## config.mk

```make
export PLATFORM = asap7
export DESIGN_NAME = memory_port_arbiter_flat
export DESIGN_NICKNAME = d
export VERILOG_FILES = /design/src/rtl/memory_port_arbiter_if.sv /design/src/rtl/memory_port_arbiter.sv /design/src/flat_wrapper.sv
export SDC_FILE = /design/constraint.sdc
export NUM_CORES = 1
export LEC_CHECK = 0
export BUFFER_PORTS_ARGS = -buffer_cell BUFx2_ASAP7_75t_R
export CORE_AREA = 2 2 14.1 14.3
export CORNER = TC
export CTS_CLUSTER_DIAMETER = 5
export DETAILED_ROUTE_END_ITERATION = 10
export DIE_AREA = 0 0 16.1 16.3
export GPL_ROUTABILITY_DRIVEN = 0
export PLACE_DENSITY = 0.64
export SKIP_CTS_REPAIR_TIMING = 1
export SYNTH_ARGS = -nofsm -noshare
export SYNTH_HDL_FRONTEND = slang
export SYNTH_SLANG_ARGS = --single-unit
```

## constraint.sdc

```tcl
# times in ps, capacitances in fF
create_clock -name clock -period 560 [get_ports clock]
set_input_delay 28 -clock clock [delete_from_list [all_inputs] [get_ports clock]]
set_output_delay 28 -clock clock [all_outputs]
set_load 2 [all_outputs]
```

## src/rtl/memory_port_arbiter_if.sv

```systemverilog
// Request/grant/done bundle between the core-side requesters, the arbiter
// and the single-port memory.
interface memory_port_arbiter_if;
    logic        fetch_req;
    logic [15:0] fetch_addr;
    logic        data_req;
    logic        data_we;
    logic [15:0] data_addr;
    logic [15:0] data_wdata;
    logic        ldr_req;
    logic        ldr_we;
    logic [15:0] ldr_addr;
    logic [15:0] ldr_wdata;
    logic [2:0]  gnt;
    logic [2:0]  done;
    logic [15:0] rdata;
    logic        busy;
    logic [15:0] mem_address;
    logic [15:0] mem_data;
    logic        mem_wren;
    logic [15:0] mem_q;

    modport master (
        output fetch_req, fetch_addr, data_req, data_we, data_addr, data_wdata,
               ldr_req, ldr_we, ldr_addr, ldr_wdata, mem_q,
        input  gnt, done, rdata, busy, mem_address, mem_data, mem_wren
    );

    modport slave (
        input  fetch_req, fetch_addr, data_req, data_we, data_addr, data_wdata,
               ldr_req, ldr_we, ldr_addr, ldr_wdata, mem_q,
        output gnt, done, rdata, busy, mem_address, mem_data, mem_wren
    );
endinterface

```

## src/rtl/memory_port_arbiter.sv

```systemverilog
// Shares one single-port memory between fetch, data and loader requesters:
// fixed priority data > fetch > loader, with a starvation guard for the loader.
module memory_port_arbiter #(
    parameter int READ_LATENCY = 1,
    parameter int STARVE_LIMIT = 8
) (
    input logic                  clock,
    input logic                  reset,
    memory_port_arbiter_if.slave bus
);
    typedef enum logic [1:0] {IDLE, ISSUE, WAIT} state_t;

    localparam logic [3:0] STARVE_LIM = 4'(STARVE_LIMIT);
    localparam logic [1:0] WAIT_LAST  = 2'(READ_LATENCY - 1);

    state_t      state, state_nxt;
    logic [3:0]  starve_cnt, starve_nxt;
    logic [1:0]  wait_cnt, wait_nxt;
    logic [2:0]  owner, owner_nxt;
    logic [2:0]  win;
    logic [2:0]  gnt_nxt, done_nxt;
    logic [15:0] addr_nxt, wdata_nxt, rdata_nxt;
    logic        wren_nxt;

    // A loader that has lost STARVE_LIMIT times jumps ahead of everyone.
    always_comb begin
        win = 3'b000;
        if (bus.ldr_req && (starve_cnt >= STARVE_LIM)) win = 3'b100;
        else if (bus.data_req)                         win = 3'b010;
        else if (bus.fetch_req)                        win = 3'b001;
        else if (bus.ldr_req)                          win = 3'b100;
    end

    always_comb begin
        state_nxt  = state;
        gnt_nxt    = 3'b000;
        done_nxt   = 3'b000;
        wren_nxt   = 1'b0;
        addr_nxt   = bus.mem_address;
        wdata_nxt  = bus.mem_data;
        rdata_nxt  = bus.rdata;
        owner_nxt  = owner;
        wait_nxt   = wait_cnt;
        starve_nxt = starve_cnt;
        case (state)
            IDLE: begin
                if (bus.ldr_req && !win[2])
                    starve_nxt = (starve_cnt == 4'hF) ? 4'hF : starve_cnt + 4'd1;
                else
                    starve_nxt = 4'd0;
                if (win != 3'b000) begin
                    state_nxt = ISSUE;
                    gnt_nxt   = win;
                    owner_nxt = win;
                    case (win)
                        3'b010: begin
                            addr_nxt  = bus.data_addr;
                            wdata_nxt = bus.data_wdata;
                            wren_nxt  = bus.data_we;
                        end
                        3'b100: begin
                            addr_nxt  = bus.ldr_addr;
                            wdata_nxt = bus.ldr_wdata;
                            wren_nxt  = bus.ldr_we;
                        end
                        default: addr_nxt = bus.fetch_addr;
                    endcase
                end
            end
            ISSUE: begin
                wait_nxt = 2'd0;
                if (bus.mem_wren) begin
                    done_nxt  = owner;
                    state_nxt = IDLE;
                end else begin
                    state_nxt = WAIT;
                end
            end
            WAIT: begin
                if (wait_cnt == WAIT_LAST) begin
                    rdata_nxt = bus.mem_q;
                    done_nxt  = owner;
                    state_nxt = IDLE;
                end else begin
                    wait_nxt = wait_cnt + 2'd1;
                end
            end
            default: state_nxt = IDLE;
        endcase
    end

    always_ff @(posedge clock or posedge reset) begin
        if (reset) begin
            state           <= IDLE;
            starve_cnt      <= 4'd0;
            wait_cnt        <= 2'd0;
            owner           <= 3'b000;
            bus.gnt         <= 3'b000;
            bus.done        <= 3'b000;
            bus.mem_wren    <= 1'b0;
            bus.mem_address <= 16'h0000;
            bus.mem_data    <= 16'h0000;
            bus.rdata       <= 16'h0000;
        end else begin
            state           <= state_nxt;
            starve_cnt      <= starve_nxt;
            wait_cnt        <= wait_nxt;
            owner           <= owner_nxt;
            bus.gnt         <= gnt_nxt;
            bus.done        <= done_nxt;
            bus.mem_wren    <= wren_nxt;
            bus.mem_address <= addr_nxt;
            bus.mem_data    <= wdata_nxt;
            bus.rdata       <= rdata_nxt;
        end
    end

    assign bus.busy = (state != IDLE);
endmodule

```

## src/flat_wrapper.sv

```systemverilog
// flat-port wrapper written by rule: the top's interface ports become plain ports
module memory_port_arbiter_flat 
#(
    parameter int READ_LATENCY = 1,
    parameter int STARVE_LIMIT = 8
)
  (clock, reset, bus_fetch_req, bus_fetch_addr, bus_data_req, bus_data_we, bus_data_addr, bus_data_wdata, bus_ldr_req, bus_ldr_we, bus_ldr_addr, bus_ldr_wdata, bus_mem_q, bus_gnt, bus_done, bus_rdata, bus_busy, bus_mem_address, bus_mem_data, bus_mem_wren);
  memory_port_arbiter_if bus_i ();
  input logic clock;
  input logic reset;
  input wire logic [$bits(bus_i.fetch_req)-1:0] bus_fetch_req;
  input wire logic [$bits(bus_i.fetch_addr)-1:0] bus_fetch_addr;
  input wire logic [$bits(bus_i.data_req)-1:0] bus_data_req;
  input wire logic [$bits(bus_i.data_we)-1:0] bus_data_we;
  input wire logic [$bits(bus_i.data_addr)-1:0] bus_data_addr;
  input wire logic [$bits(bus_i.data_wdata)-1:0] bus_data_wdata;
  input wire logic [$bits(bus_i.ldr_req)-1:0] bus_ldr_req;
  input wire logic [$bits(bus_i.ldr_we)-1:0] bus_ldr_we;
  input wire logic [$bits(bus_i.ldr_addr)-1:0] bus_ldr_addr;
  input wire logic [$bits(bus_i.ldr_wdata)-1:0] bus_ldr_wdata;
  input wire logic [$bits(bus_i.mem_q)-1:0] bus_mem_q;
  output wire logic [$bits(bus_i.gnt)-1:0] bus_gnt;
  output wire logic [$bits(bus_i.done)-1:0] bus_done;
  output wire logic [$bits(bus_i.rdata)-1:0] bus_rdata;
  output wire logic [$bits(bus_i.busy)-1:0] bus_busy;
  output wire logic [$bits(bus_i.mem_address)-1:0] bus_mem_address;
  output wire logic [$bits(bus_i.mem_data)-1:0] bus_mem_data;
  output wire logic [$bits(bus_i.mem_wren)-1:0] bus_mem_wren;
  assign bus_i.fetch_req = bus_fetch_req;
  assign bus_i.fetch_addr = bus_fetch_addr;
  assign bus_i.data_req = bus_data_req;
  assign bus_i.data_we = bus_data_we;
  assign bus_i.data_addr = bus_data_addr;
  assign bus_i.data_wdata = bus_data_wdata;
  assign bus_i.ldr_req = bus_ldr_req;
  assign bus_i.ldr_we = bus_ldr_we;
  assign bus_i.ldr_addr = bus_ldr_addr;
  assign bus_i.ldr_wdata = bus_ldr_wdata;
  assign bus_i.mem_q = bus_mem_q;
  assign bus_gnt = bus_i.gnt;
  assign bus_done = bus_i.done;
  assign bus_rdata = bus_i.rdata;
  assign bus_busy = bus_i.busy;
  assign bus_mem_address = bus_i.mem_address;
  assign bus_mem_data = bus_i.mem_data;
  assign bus_mem_wren = bus_i.mem_wren;
  memory_port_arbiter #(.READ_LATENCY(READ_LATENCY), .STARVE_LIMIT(STARVE_LIMIT)) u_core (.clock(clock), .reset(reset), .bus(bus_i));
endmodule
```

## asap7_excerpts/config.mk

```make
# From asap7/config.mk (excerpt)
# The design's config.mk overrides what is set with ?=.
export DONT_USE_CELLS          = *x1p*_ASAP7* *xp*_ASAP7*
export DONT_USE_CELLS          += SDF* ICG*
export MIN_ROUTING_LAYER       ?= M2
export MIN_CLK_ROUTING_LAYER   ?= M4
export MAX_ROUTING_LAYER       ?= M7
```

## asap7_excerpts/tech.lef

```lef
# From asap7/lef/asap7_tech_1x_201209.lef (excerpt)
LAYER M1
  TYPE ROUTING ;
  DIRECTION VERTICAL ;
  PITCH 0.036 ;
  WIDTH 0.018 ;
END M1
LAYER M2
  TYPE ROUTING ;
  DIRECTION HORIZONTAL ;
  WIDTH 0.018 ;
  PITCH 0.045 0.036 ;
END M2
LAYER M3
  TYPE ROUTING ;
  DIRECTION VERTICAL ;
  PITCH 0.036 ;
  WIDTH 0.018 ;
END M3
LAYER M4
  TYPE ROUTING ;
  DIRECTION HORIZONTAL ;
  PITCH 0.048 ;
  WIDTH 0.024 ;
END M4
LAYER M5
  TYPE ROUTING ;
  DIRECTION VERTICAL ;
  PITCH 0.048 ;
  WIDTH 0.024 ;
END M5
LAYER M6
  TYPE ROUTING ;
  DIRECTION HORIZONTAL ;
  PITCH 0.064 ;
  WIDTH 0.032 ;
END M6
LAYER M7
  TYPE ROUTING ;
  DIRECTION VERTICAL ;
  PITCH 0.064 ;
  WIDTH 0.032 ;
  TYPE ROUTING ;
  DIRECTION VERTICAL ;
END M7
# From asap7/lef/asap7sc7p5t_28_R_1x_220121a.lef (excerpt)
SITE asap7sc7p5t
  CLASS CORE ;
  SIZE 0.054 BY 0.270 ;
END asap7sc7p5t
```

## asap7_excerpts/setRC.tcl

```tcl
# From asap7/setRC.tcl (excerpt)
# kohm/um and fF/um, for estimates until the routed wires are extracted.
set_layer_rc -layer M2 -resistance 4.62311E-02 -capacitance 1.84542E-01
set_layer_rc -layer M3 -resistance 3.63251E-02 -capacitance 1.53955E-01
set_layer_rc -layer M4 -resistance 2.03083E-02 -capacitance 1.89434E-01
set_layer_rc -layer M5 -resistance 1.93005E-02 -capacitance 1.71593E-01
set_layer_rc -layer M6 -resistance 1.18619E-02 -capacitance 1.76146E-01
set_layer_rc -layer M7 -resistance 1.25311E-02 -capacitance 1.47030E-01
set_wire_rc -signal -resistance 3.23151E-02 -capacitance 1.73323E-01
set_wire_rc -clock -resistance 5.13971E-02 -capacitance 1.44549E-01
```

## asap7_excerpts/cells.lib

```liberty
/* Parts of the Liberty data used for synthesis and timing (excerpt, values as in the source).
   Cells: for some kinds of gate, the type with the most total area after synthesis of the first
   run. It also covers part of the worst setup path after synthesis of the first run. Some of that
   path's arcs have their delay table, in full. Where several tables fit an arc's edges, the slowest
   sets its delay; tables that set no delay on this path are left out. The other tables are samples,
   cut to their first index points. Units and nominal conditions, the same in each file, are given
   once. Everything else is left out. */
/* asap7/lib/NLDM/asap7sc7p5t_AO_RVT_TT_nldm_211120.lib.gz */
library (asap7sc7p5t_AO_RVT_TT_nldm_211120) {
  delay_model : table_lookup;
  capacitive_load_unit (1,ff);
  leakage_power_unit : "1pW";
  time_unit : "1ps";
  voltage_unit : "1V";
  nom_temperature : 25;
  nom_voltage : 0.7;
  operating_conditions (PVT_0P7V_25C) {
    process : 1;
    temperature : 25;
    voltage : 0.7;
  }
  cell (AO222x2_ASAP7_75t_R) {
    area : 0.17496;
    leakage_power () {
      value : 205.099;
    }
    pin (Y) {
      direction : output;
      function : "(A1 * A2) + (B1 * B2) + (C1 * C2)";
      max_capacitance : 92.16;
    }
    pin (A1) {
      direction : input;
      capacitance : 0.547959;
      rise_capacitance : 0.540763;
      fall_capacitance : 0.547959;
    }
    pin (A2) {
      direction : input;
      capacitance : 0.514666;
      rise_capacitance : 0.51466;
      fall_capacitance : 0.514666;
    }
    pin (B1) {
      direction : input;
      capacitance : 0.544398;
      rise_capacitance : 0.537763;
      fall_capacitance : 0.544398;
    }
    pin (B2) {
      direction : input;
      capacitance : 0.499046;
      rise_capacitance : 0.499046;
      fall_capacitance : 0.497786;
    }
    pin (C1) {
      direction : input;
      capacitance : 0.589144;
      rise_capacitance : 0.589144;
      fall_capacitance : 0.588244;
    }
    pin (C2) {
      direction : input;
      capacitance : 0.545787;
      rise_capacitance : 0.545787;
      fall_capacitance : 0.538596;
    }
  }
}
/* asap7/lib/NLDM/asap7sc7p5t_INVBUF_RVT_TT_nldm_220122.lib.gz */
library (asap7sc7p5t_INVBUF_RVT_TT_nldm_211120) {
  lu_table_template (delay_template_7x7_x1) {
    variable_1 : input_net_transition;
    variable_2 : total_output_net_capacitance;
  }
  cell (BUFx2_ASAP7_75t_R) {
    area : 0.0729;
    pin (Y) {
      direction : output;
      function : "A";
      max_capacitance : 92.16;
      timing () {
        related_pin : "A";
        timing_sense : positive_unate;
        timing_type : combinational;
        cell_rise (delay_template_7x7_x1) {
          index_1 ("5, 10, 20, 40, 80, 160, 320");
          index_2 ("1.44, 2.88, 5.76, 11.52, 23.04, 46.08, 92.16");
          values ( \
            "17.1391, 20.4947, 26.5415, 38.1179, 60.9729, 106.576, 197.685", \
            "18.9382, 22.2233, 28.3809, 39.8884, 62.7182, 108.327, 199.436", \
            "22.2077, 25.515, 31.5351, 43.0399, 65.9169, 111.526, 202.637", \
            "27.6291, 31.04, 37.1229, 48.6769, 71.4952, 117.088, 208.215", \
            "34.9755, 38.488, 44.615, 56.2311, 79.1033, 124.755, 215.846", \
            "44.65, 48.4698, 54.6971, 66.3408, 89.2373, 135.164, 226.117", \
            "56.8816, 61.3067, 67.9985, 79.7046, 102.412, 148.057, 239.265" \
          );
        }
      }
    }
    pin (A) {
      direction : input;
      capacitance : 0.534279;
      rise_capacitance : 0.534279;
      fall_capacitance : 0.53423;
    }
  }
  cell (INVx1_ASAP7_75t_R) {
    area : 0.04374;
    leakage_power () {
      value : 51.1588;
    }
    pin (Y) {
      direction : output;
      function : "!A";
      max_capacitance : 46.08;
    }
    pin (A) {
      direction : input;
      capacitance : 0.619928;
      rise_capacitance : 0.619928;
      fall_capacitance : 0.619647;
    }
  }
}
/* asap7/lib/NLDM/asap7sc7p5t_OA_RVT_TT_nldm_211120.lib.gz */
library (asap7sc7p5t_OA_RVT_TT_nldm_211120) {
  lu_table_template (delay_template_7x7_x1) {
    variable_1 : input_net_transition;
    variable_2 : total_output_net_capacitance;
  }
  cell (OA21x2_ASAP7_75t_R) {
    area : 0.10206;
    leakage_power () {
      value : 177.822;
    }
    pin (Y) {
      direction : output;
      function : "(A1 * B) + (A2 * B)";
      max_capacitance : 92.16;
    }
    pin (A1) {
      direction : input;
      capacitance : 0.554684;
      rise_capacitance : 0.547145;
      fall_capacitance : 0.554684;
    }
    pin (A2) {
      direction : input;
      capacitance : 0.584891;
      rise_capacitance : 0.583924;
      fall_capacitance : 0.584891;
    }
    pin (B) {
      direction : input;
      capacitance : 0.572654;
      rise_capacitance : 0.572654;
      fall_capacitance : 0.565111;
    }
  }
  cell (OAI21x1_ASAP7_75t_R) {
    area : 0.11664;
    pin (Y) {
      direction : output;
      function : "(!A1 * !A2) + (!B)";
      max_capacitance : 46.08;
      timing () {
        related_pin : "B";
        timing_sense : negative_unate;
        timing_type : combinational;
        when : "(!A1 * A2)";
        cell_rise (delay_template_7x7_x1) {
          index_1 ("5, 10, 20, 40, 80, 160, 320");
          index_2 ("0.72, 1.44, 2.88, 5.76, 11.52, 23.04, 46.08");
          values ( \
            "5.88369, 7.38164, 10.3578, 16.1743, 27.6714, 50.6539, 96.2304", \
            "7.60253, 9.22537, 12.1412, 17.976, 29.5605, 52.441, 97.9558", \
            "10.0604, 12.2765, 15.8883, 21.7398, 33.3176, 56.1454, 101.611", \
            "13.3827, 16.5399, 21.5145, 29.0774, 40.9278, 63.4128, 109.339", \
            "17.9001, 22.2885, 29.1687, 39.7426, 55.1024, 79.0053, 123.973", \
            "23.9921, 30.0369, 39.4875, 54.3169, 75.889, 107.361, 154.853", \
            "32.6278, 40.5544, 53.4187, 73.6242, 103.975, 147.918, 211.22" \
          );
        }
      }
    }
    pin (A1) {
      direction : input;
      capacitance : 1.1124;
      rise_capacitance : 1.1124;
      fall_capacitance : 1.09705;
    }
    pin (A2) {
      direction : input;
      capacitance : 0.952497;
      rise_capacitance : 0.952497;
      fall_capacitance : 0.952422;
    }
    pin (B) {
      direction : input;
      capacitance : 1.25069;
      rise_capacitance : 1.24855;
      fall_capacitance : 1.25069;
    }
  }
}
/* asap7/lib/NLDM/asap7sc7p5t_SEQ_RVT_TT_nldm_220123.lib */
library (asap7sc7p5t_SEQ_RVT_TT_nldm_220123) {
  power_lut_template (passive_power_template_7x1) {
    variable_1 : input_transition_time;
  }
  cell (DFFASRHQNx1_ASAP7_75t_R) {
    area : 0.37908;
    leakage_power () {
      value : 288.555;
    }
    pin (QN) {
      direction : output;
      function : "IQN";
      max_capacitance : 46.08;
    }
    pin (CLK) {
      direction : input;
      capacitance : 0.462899;
      rise_capacitance : 0.462899;
      fall_capacitance : 0.461096;
      internal_power () {
        when : "(!D * !RESETN * !SETN * !QN)";
        rise_power (passive_power_template_7x1) {
          index_1 ("5, 10");
          values ( \
            "0.267014, 0.264108" \
          );
        }
      }
    }
    pin (D) {
      direction : input;
      capacitance : 0.561679;
      rise_capacitance : 0.561679;
      fall_capacitance : 0.558755;
    }
    pin (RESETN) {
      direction : input;
      capacitance : 0.73979;
      rise_capacitance : 0.73979;
      fall_capacitance : 0.737324;
    }
    pin (SETN) {
      direction : input;
      capacitance : 1.07945;
      rise_capacitance : 1.07724;
      fall_capacitance : 1.07945;
    }
    ff (IQN,IQNN) {
      clear : "!SETN";
      clocked_on : "CLK";
      next_state : "!D";
      preset : "!RESETN";
    }
  }
}
/* asap7/lib/NLDM/asap7sc7p5t_SIMPLE_RVT_TT_nldm_211120.lib.gz */
library (asap7sc7p5t_SIMPLE_RVT_TT_nldm_211120) {
  cell (NAND2x1_ASAP7_75t_R) {
    area : 0.08748;
    leakage_power () {
      value : 91.2355;
    }
    pin (Y) {
      direction : output;
      function : "(!A) + (!B)";
      max_capacitance : 46.08;
    }
    pin (A) {
      direction : input;
      capacitance : 0.990183;
      rise_capacitance : 0.990183;
      fall_capacitance : 0.953971;
    }
    pin (B) {
      direction : input;
      capacitance : 0.990331;
      rise_capacitance : 0.988843;
      fall_capacitance : 0.990331;
    }
  }
}
```

=== Cells and area after synthesis of the first run, for the excerpt's cell types ===
{| class="wikitable"
|+ Cells by type
! cell type !! number !! total area (sq um)
|-
| DFFASRHQNx1 || 66 || 25.019
|-
| OA21x2 || 52 || 5.307
|-
| NAND2x1 || 33 || 2.887
|-
| INVx1 || 65 || 2.843
|-
| AO222x2 || 16 || 2.799
|-
| OAI21x1 || 20 || 2.333
|-
| BUFx2 || 17 || 1.239
|-
| types not in the excerpt (18) || 76 || 7.596
|-
| total || 345 || 50.024
|}

=== Slew, load and delay along the worst setup path after synthesis of the first run ===
Ideal clock, no wire load.

* Kind: reg-to-reg
* Launch clock arrival: 0.0 ps

{| class="wikitable"
|+ Arc by arc
! cell type !! pins !! transitions !! input transition (ps) !! load capacitance (fF) !! cell delay (ps)
|-
| DFFASRHQNx1 || CLK -> QN || rise -> fall || 0.0 || 4.49 || 73.0
|-
| OAI21x1 || B -> Y || fall -> rise || 48.4 || 1.62 || 18.4
|-
| AND2x2 || B -> Y || rise -> rise || 22.1 || 2.68 || 27.7
|-
| BUFx2 || A -> Y || rise -> rise || 17.2 || 7.86 || 34.9
|-
| BUFx2 || A -> Y || rise -> rise || 38.0 || 9.52 || 44.1
|-
| OAI21x1 || A2 -> Y || rise -> fall || 45.4 || 0.96 || 15.6
|-
| AOI21x1 || A2 -> Y || fall -> rise || 17.0 || 0.56 || 12.7
|}

* Data arrival time: 226.4 ps
* Required time: 534.9 ps
* Slack: 308.5 ps

==> run summary, run 1 <==
Outcome
- finished, final reports clean — status

Synth
- 66 — Yosys reg bits
- 0.1450 µm² — syn_area_per_cell
- 1 — synth warn
- DFFASRHQNx1 — most used standard cell by instance count after synthesis
- 0.5001 — proportion of synthesized chip area in sequential cells
- 0.5001 — share of the synthesized area in the top cell type
- DFFASRHQNx1, OA21x2, NAND2x1 — main area contributors after synthesis
- DFFASRHQNx1 — cell accounting for the most synthesized area
- 345 — synthesized instance count
- DFFASRHQNx1 — Synth Flop Type
- 1.000 — fraction of synthesis flops using an asynchronous set or reset pin
- 25 — number of different library cells in the post-synthesis netlist
- DFFASRHQNx1, INVx1, OA21x2, NAND2x1 — list of most frequent post-synthesis cells
- 50.02 µm² — combined area of all synthesized cells

Routing
- 4,081 — via count
- 0 — count of nets left with antenna violations after detail routing
- 0 — Remaining DRCs
- 1.916 µm — average wire per standard cell
- 610 µm — amount of wire on M3 after detailed routing
- 5.932 — vias per inst
- 133 µm — M4 wirelength from detailed routing
- 4 — number of iterations in the first detailed-routing pass
- 437 µm — total routed wire length on the M2 layer
- 1318 µm — total wirelength of the detailed-routed design
- 131 — number of design-rule violations left by the first detailed-router iteration

Critical path
- AND2x2 > INVx1 > NOR2x2 > AOI21x1 — CP Cell Sequence
- 600 ps — data required time of the critical path
- 379 ps — Arr. time, crit path
- reg -> reg — kind of critical path
- 1 — Buf+Inv Stages, Crit Path
- flip-flop — Worst setup EP type
- 90 ps — Largest stage delay, worst path
- flip-flop — kind of start point of the critical path
- 22 — maximum fanout along the worst path
- simple AND/OR/NAND/NOR gates — Top delay family on crit path
- NOR2x2 — highest-delay cell along the critical path

Timing
- 0.2593 — worst slew slack as a fraction of its limit
- 0 — final number of hold-violating endpoints
- 0 — number of failing setup endpoints in the final timing report
- 3.777 ps — Final Skew
- 2944 MHz — achievable frequency
- no — setup repair after global routing missed its margin
- 0.6065 — share of the cycle needed by the critical path after routing
- 237.0 ps — Tightest Pin Transition
- 0 — number of pins with negative max-slew slack in the final report
- 0 ps — Final TNS setup
- 339.6 ps — Period minus WS final

Die
- 262.4 µm² — die outline area
- 16.10 µm — Die Span X
- 143.1 µm² — core region area
- 0.3497 — initial standard-cell utilization of the core
- 159 — boundary pin count
- 16.30 µm — Vert. Die Dim
- 44 — number of placement rows

Clock network
- 21 ps — clock slew seen by the registers of the worst setup and hold paths
- 9 — clock buffer count from CTS
- 66 — clk sink count
- built — TritonCTS clock tree
- 3 — Max H-tree Level
- 2 — maximum clock insertion buffer count
- 61 ps — clock latency at the later pin of the worst-skew pair
- BUFx4 — buffer type at the clock tree root

Finish
- 20.05 µm² — multi-input logic area
- 39.23% — synth-to-layout area growth
- 0 — number of antenna repair diodes
- 25.02 µm² — Storage cell area
- 700 — total number of nets in the final design
- 0.4869 — Final Core Density
- 0.4917 — fraction of layout instances using a drive strength above 1
- 765 — filler cell count

GRT
- 0 — overflow left after global routing
- 0.06090 — all-layer global routing usage
- 67 — maximum number of pins on one net before global-route repair
- 3,952 — number of global-route vias before repair
- 2053 µm — wire length of the first global-routing pass

Min path
- in -> reg — worst min-delay path category

Place
- 158 — buffers added on ports
- 1037 µm — total half-perimeter wirelength after legalization and detailed placement

Power and ir drop
- 2.175 mV — largest vdd supply drop
- 46.48 nW — leakage power
- 0.7241 mW — final total power
- 10,400 mW/mm² — Pwr per Cell Area

Job
- 0 — count of max-cap constraint violations

stage by stage:
step	hold WS, ps	setup slack, ps	std cells	instance area, µm²
after floorplan	30.33	308.5	410	52.87
after global placement	54.09	230.3	637	65.29
after detailed placement	54.37	226.5	637	65.29
after CTS	-15.34	224.8	651	66.95
after global routing	0.7185	207.2	688	69.65
final	3.274	220.4	688	69.65
report_power, final:
group	internal, mW	switching (mW)	total (mW)	leakage [nW]
Clock	0.0522	0.0460	0.0982	2.10
Combinational	0.174	0.177	0.351	32.5
Sequential	0.230	0.0447	0.274	11.8
Total	0.456	0.268	0.724	46.5
final timing paths:
check	startpoint	end	slack, ps	cells past startpoint
worst max-delay path	u_core.state[0]	u_core.bus.mem_data[14]	220	4
worst min-delay path	bus_data_wdata[6]	u_core.bus.mem_data[6]	3	4
worst max register to register	u_core.state[0]	u_core.bus.mem_data[14]	220	4
worst min register to register	u_core.owner[2]	u_core.bus.done[2]	57	1
max in group asynchronous	reset	u_core.bus.mem_data[14]	483	3
min in group asynchronous	reset	u_core.bus.mem_address[6]	4	3
cell type report:
type,count,share of cell area
well taps,88,0.03684
flip-flops and latches,66,0.3592
repair buffers,198,0.2079
clock buffers,13,0.02261
inverters,67,0.04291
clock inverters,1,0.001256
multi-input cells,189,0.2878
tie cells,66,0.04145
cell usage in the layout (no fill, tap or decap), drive strengths merged:
| master | netlist | final |
|---|---|---|
| AO32 | 2 | 2 |
| AO222 | 16 | 16 |
| XOR2 | 1 | 1 |
| OA211 | 1 | 1 |
| AND2 | 7 | 7 |
| AOI21 | 18 | 18 |
| OA21 | 52 | 52 |
| NAND2 | 33 | 33 |
| DFFASRHQN | 66 | 66 |
| OR3 | 20 | 20 |
| INV | 67 | 68 |
| OR2 | 2 | 2 |
| AND3 | 5 | 5 |
| TIEHI | 1 | 66 |
| AO21 | 6 | 6 |
| NOR2 | 4 | 4 |
| AND4 | 1 | 1 |
| OAI21 | 20 | 20 |
| BUF | 22 | 211 |
| OR4 | 1 | 1 |
flip-flops by register name, summed over array words and instances (netlist names):
name / count
u_core.bus.rdata: 16
u_core.bus.mem_address: 16
u_core.bus.mem_wren: 1
u_core.owner: 3
u_core.bus.gnt: 3
u_core.bus.mem_data: 16
u_core.bus.done: 3
u_core.starve_cnt: 4
u_core.wait_cnt: 2
u_core.state: 2
kinds of logic after synthesis:
kind of cell / after synthesis / share of synthesized area
xor gates and xnor gates: 1 / 0.003206
AOI/OAI and AO/OA: 115 / 0.2681
other: 1 / 0.0008744
and+or+nand+nor: 73 / 0.1294
DFF: 66 / 0.5001
buffers and inverters: 89 / 0.09822
worst reg2reg max path, delay by kind of cell, from the launching register on:
kind	cells	stage delay, ps
AOI/OAI and AO/OA	1	28
buffers and inverters	1	75
DFF	1	79
and+or+nand+nor	2	138
metal layers:
layer / global-route usage / up-vias / part of all wire
M7: 0 / - / 0
M1: - / 1581 / -
M3: 0.1134 / 275 / 0.46
M2: 0.1164 / 2114 / 0.33
M6: 0 / 0 / 0
M5: 0.04266 / 0 / 0.10
M4: 0.02913 / 111 / 0.10
Note: power is estimated with default switching activity, not from simulation.
==> run 2, diff against run 1 <==
==> constraint.sdc (replaced) <==
# times in ps, capacitances in fF
create_clock -name clock -period 340 [get_ports clock]
set_input_delay 17 -clock clock [delete_from_list [all_inputs] [get_ports clock]]
set_output_delay 17 -clock clock [all_outputs]
set_load 2 [all_outputs]
==> run summary, run 2 (synthesis gave the netlist of run 1 again) <==
Outcome
- negative hold slack — violated checks
- finished, violations left — status

Timing
- 0 — number of failing setup endpoints in the final timing report
- 0.4724 — worst slew slack as a fraction of its limit
- 311.6 ps — Period minus WS final
- 0.9166 — share of the cycle needed by the critical path after routing
- 0 — number of pins with negative max-slew slack in the final report
- 0 ps — Final TNS setup
- 1 — final number of hold-violating endpoints
- no — setup repair after global routing missed its margin
- -0.3213 ps — worst hold slack
- 3.606 ps — Final Skew
- 168.8 ps — Tightest Pin Transition
- 3209 MHz — achievable frequency

Critical path
- u_core.bus.mem_data[0] — FF-to-FF End
- bus_busy — Setup crit end
- u_core.state[0] — Critical Path Start
- reg -> out — kind of critical path
- 295 ps — Arr. time, crit path
- flip-flop — kind of start point of the critical path
- 6 — number of cells traversed by the worst register-to-register path
- 59 ps — worst-case register-to-register setup slack
- u_core.starve_cnt[3] — FF-to-FF Start
- 323 ps — data required time of the critical path
- 17 — maximum fanout along the worst path
- output pin — Worst setup EP type

GRT
- 3,915 — number of global-route vias before repair
- 2008 µm — wire length of the first global-routing pass
- 0 — overflow left after global routing
- 0.06053 — all-layer global routing usage
- 38 — maximum number of pins on one net before global-route repair

Clock network
- 66 — clk sink count
- 9 — clock buffer count from CTS
- 61 ps — clock latency at the later pin of the worst-skew pair
- 2 — maximum clock insertion buffer count
- 21 ps — clock slew seen by the registers of the worst setup and hold paths
- built — TritonCTS clock tree
- 3 — Max H-tree Level
- BUFx4 — buffer type at the clock tree root

Die
- 16.10 µm — Die Span X
- 0.3497 — initial standard-cell utilization of the core
- 262.4 µm² — die outline area
- 44 — number of placement rows
- 143.1 µm² — core region area
- 159 — boundary pin count
- 16.30 µm — Vert. Die Dim

Routing
- 4 — number of iterations in the first detailed-routing pass
- 91 — number of design-rule violations left by the first detailed-router iteration
- 1371 µm — total wirelength of the detailed-routed design
- 4,447 — via count
- 476 µm — total routed wire length on the M2 layer
- 1.760 µm — average wire per standard cell
- 0 — Remaining DRCs
- 643 µm — amount of wire on M3 after detailed routing
- 0 — count of nets left with antenna violations after detail routing
- 5.709 — vias per inst
- 108 µm — M4 wirelength from detailed routing

Finish
- 0.5343 — Final Core Density
- 790 — total number of nets in the final design
- u_core.bus.mem_address x16, u_core.bus.mem_data x16, u_core.bus.rdata x16 — registers with the most flip-flops
- BUFx2 — most common library cell in the layout ignoring fill and taps
- 52.81% — synth-to-layout area growth
- BUFx2, DFFASRHQNx1, TIEHIx1 — leading cell types in the layout, fill and taps excluded
- 0.5586 — fraction of layout instances using a drive strength above 1
- 0 — number of antenna repair diodes

Place
- 1054 µm — total half-perimeter wirelength after legalization and detailed placement
- 158 — buffers added on ports

Power and ir drop
- 16,020 mW/mm² — Pwr per Cell Area
- 53.21 nW — leakage power
- 3.982 mV — largest vdd supply drop

Job
- 0 — count of max-cap constraint violations

Min path
- in -> async — worst min-delay path category

## run 2: cell types whose count changed in the layout (fill, tap and decap cells not counted), sizes merged
cell  previous run  this run
BUF            211       302
## run 2: worst min-delay path by stage
stage / endpoint / slack (ps) / depth (start not counted)
6_report: u_core.bus.mem_address[6] / -0.3 / 3
5_1_grt: u_core.bus.mem_address[6] / 1 / 3
4_1_cts: u_core.bus.mem_data[6] / -28 / 3
3_5_place_dp: u_core.bus.mem_wren / 42 / 2
3_3_place_gp: u_core.bus.mem_data[6] / 43 / 3
2_1_floorplan: u_core.bus.gnt[0] / 19 / 1
## run 2: power breakdown
| part | switching (mW) | internal [mW] | leakage, nW | total (mW) |
|---|---|---|---|---|
| Sequential | 0.0742 | 0.378 | 11.8 | 0.452 |
| Clock | 0.0768 | 0.0886 | 2.14 | 0.165 |
| Combinational | 0.299 | 0.308 | 39.2 | 0.607 |
| Total | 0.450 | 0.774 | 53.2 | 1.22 |
## run 2: routing by layer
layer / global-route usage / share of wire / up-vias
M7: 0 / 0 / -
M6: 0 / 0 / 0
M5: 0.04808 / 0.10 / 0
M4: 0.02647 / 0.079 / 105
M3: 0.1111 / 0.47 / 268
M2: 0.1149 / 0.35 / 2312
M1: - / - / 1762
## run 2: per-stage QoR
step / instances / setup slack [ps] / instance area (µm²) / power, mW / hold slack, ps
5_1_grt: 779 / 15.32 / 76.44 / 1.279 / 1.259
3_5_place_dp: 641 / 64.60 / 65.76 / 1.043 / 42.04
2_1_floorplan: 410 / 88.55 / 52.87 / 0.8785 / 19.33
6_report: 779 / 28.35 / 76.44 / 1.224 / -0.3213
4_1_cts: 656 / 26.03 / 67.48 / 1.208 / -28.17
3_3_place_gp: 641 / 68.17 / 65.76 / 1.037 / 43.01
## run 2: critical path, stage by stage (launching register included)
cell and delay (ps):
DFFASRHQNx1 79, AND2x2 42, INVx1 34, BUFx3 43, BUFx2 30
## run 2: final cells by class
class	count	area, µm²
Fill cell	771	66.62
Tap cell	88	2.566
Tie cell	66	2.887
Multi-Input combinational cell	189	20.05
Sequential cell	66	25.02
Clock inverter	1	0.07290
Inverter	67	2.989
Clock buffer	14	1.648
Timing Repair Buffer	288	21.21
==> run 3, diff against run 2 <==
==> constraint.sdc (replaced) <==
# times in ps, capacitances in fF
create_clock -name clock -period 395 [get_ports clock]
set_input_delay 19.75 -clock clock [delete_from_list [all_inputs] [get_ports clock]]
set_output_delay 19.75 -clock clock [all_outputs]
set_load 2 [all_outputs]
==> run summary, run 3 (synthesis gave the netlist of run 1 again) <==
Die
- 262.4 µm² — die outline area
- 0.3497 — initial standard-cell utilization of the core
- 16.30 µm — Vert. Die Dim
- 16.10 µm — Die Span X
- 44 — number of placement rows
- 159 — boundary pin count
- 143.1 µm² — core region area

Outcome
- negative hold slack — violated checks
- finished, violations left — status

Timing
- 0 — number of pins with negative max-slew slack in the final report
- 188.6 ps — Tightest Pin Transition
- 1 — final number of hold-violating endpoints
- 4.096 ps — Final Skew
- 0.4105 — worst slew slack as a fraction of its limit
- 0 — number of failing setup endpoints in the final timing report
- 3076 MHz — achievable frequency
- 325.1 ps — Period minus WS final
- -1.428 ps — worst hold slack
- 0.8230 — share of the cycle needed by the critical path after routing
- no — setup repair after global routing missed its margin
- 69.92 ps — post-route setup slack
- 0 ps — Final TNS setup

GRT
- 0 — overflow left after global routing
- 3,884 — number of global-route vias before repair
- 0.06111 — all-layer global routing usage
- 39 — maximum number of pins on one net before global-route repair
- 2043 µm — wire length of the first global-routing pass

Finish
- 74.62 µm² — final non-filler cell area
- 0 — number of antenna repair diodes
- 0.5420 — fraction of layout instances using a drive strength above 1
- BUFx2 — most common library cell in the layout ignoring fill and taps
- 49.17% — synth-to-layout area growth
- 764 — total number of nets in the final design
- BUFx2, DFFASRHQNx1, TIEHIx1 — leading cell types in the layout, fill and taps excluded
- u_core.bus.mem_address x16, u_core.bus.mem_data x16, u_core.bus.rdata x16 — registers with the most flip-flops

Place
- 1047 µm — total half-perimeter wirelength after legalization and detailed placement
- 158 — buffers added on ports
- 91.81 ps — worst setup slack before clock tree synthesis
- 65.44 µm² — placement-stage cell area

Routing
- 1.828 µm — average wire per standard cell
- 4 — number of iterations in the first detailed-routing pass
- 4,317 — via count
- 5.725 — vias per inst
- 0 — count of nets left with antenna violations after detail routing
- 127 — number of design-rule violations left by the first detailed-router iteration
- 0 — Remaining DRCs
- 1378 µm — total wirelength of the detailed-routed design

Clock network
- 23 ps — clock slew seen by the registers of the worst setup and hold paths
- 66 — clk sink count
- 3 — Max H-tree Level
- BUFx4 — buffer type at the clock tree root
- 2 — maximum clock insertion buffer count
- 63 ps — clock latency at the later pin of the worst-skew pair
- 9 — clock buffer count from CTS
- built — TritonCTS clock tree

Critical path
- DFFASRHQNx1 — highest-delay cell along the critical path
- u_core.bus.mem_address[3] — FF-to-FF End
- flip-flop — kind of start point of the critical path
- 94 ps — worst-case register-to-register setup slack
- output pin — Worst setup EP type
- 81 ps — Largest stage delay, worst path
- 375 ps — data required time of the critical path
- 13 — maximum fanout along the worst path
- reg -> out — kind of critical path
- 5 — number of cells traversed by the worst register-to-register path
- u_core.state[0] — FF-to-FF Start
- 305 ps — Arr. time, crit path
- AND2x2 > INVx1 > BUFx3 > BUFx2 — CP Cell Sequence

Power and ir drop
- 51.38 nW — leakage power
- 14,170 mW/mm² — Pwr per Cell Area
- 3.446 mV — largest vdd supply drop
- 1.057 mW — final total power

Job
- 0 — count of max-cap constraint violations

Min path
- in -> async — worst min-delay path category

## run 3: worst max path at each step
stage                                    start                endpoint  slack [ps]  cells past startpoint
final                          u_core.state[0]                bus_busy          70                      4
after global placement    u_core.starve_cnt[3]         u_core.owner[0]          94                      4
after global routing           u_core.state[0]                bus_busy          54                      4
after detailed placement  u_core.starve_cnt[3]         u_core.owner[0]          92                      4
after CTS                      u_core.state[0]                bus_busy          69                      4
after floorplan           u_core.starve_cnt[3]  u_core.bus.mem_data[3]         144                      6
## run 3: where the power goes
| group | total [mW] | leakage, nW | internal [mW] | switching (mW) |
|---|---|---|---|---|
| combinational | 0.515 | 37.1 | 0.260 | 0.254 |
| sequential | 0.389 | 11.8 | 0.325 | 0.0643 |
| clock | 0.153 | 2.43 | 0.0777 | 0.0751 |
| total | 1.06 | 51.4 | 0.663 | 0.394 |
## run 3: area by class of cell
class / count / area [µm²]
Tie cell: 66 / 2.887
Inverter: 67 / 2.989
Clock buffer: 12 / 1.531
Fill cell: 760 / 68.44
Sequential cell: 66 / 25.02
Clock inverter: 4 / 0.3645
Timing Repair Buffer: 262 / 19.22
Tap cell: 88 / 2.566
Multi-Input combinational cell: 189 / 20.05
## run 3: per-stage QoR
stage	utilization	instances
floorplan	-	410
global placement	0.4574	638
detailed placement	0.4574	638
CTS	0.4706	654
global route	0.5216	754
finish	0.5216	754
## run 3: worst max-delay path: cells and delay by family (launching register included)
family | cells | cell delay, ps
simple gates | 1 | 42
buf+inv | 3 | 118
flops | 1 | 81
## run 3: metal layers
layer	global-route usage	vias to the layer above	wire length, µm
M4	0.02898	110	125
M1	-	1711	-
M3	0.1104	261	650
M6	0	0	0
M2	0.1189	2235	459
M7	0	-	0
M5	0.04529	0	143
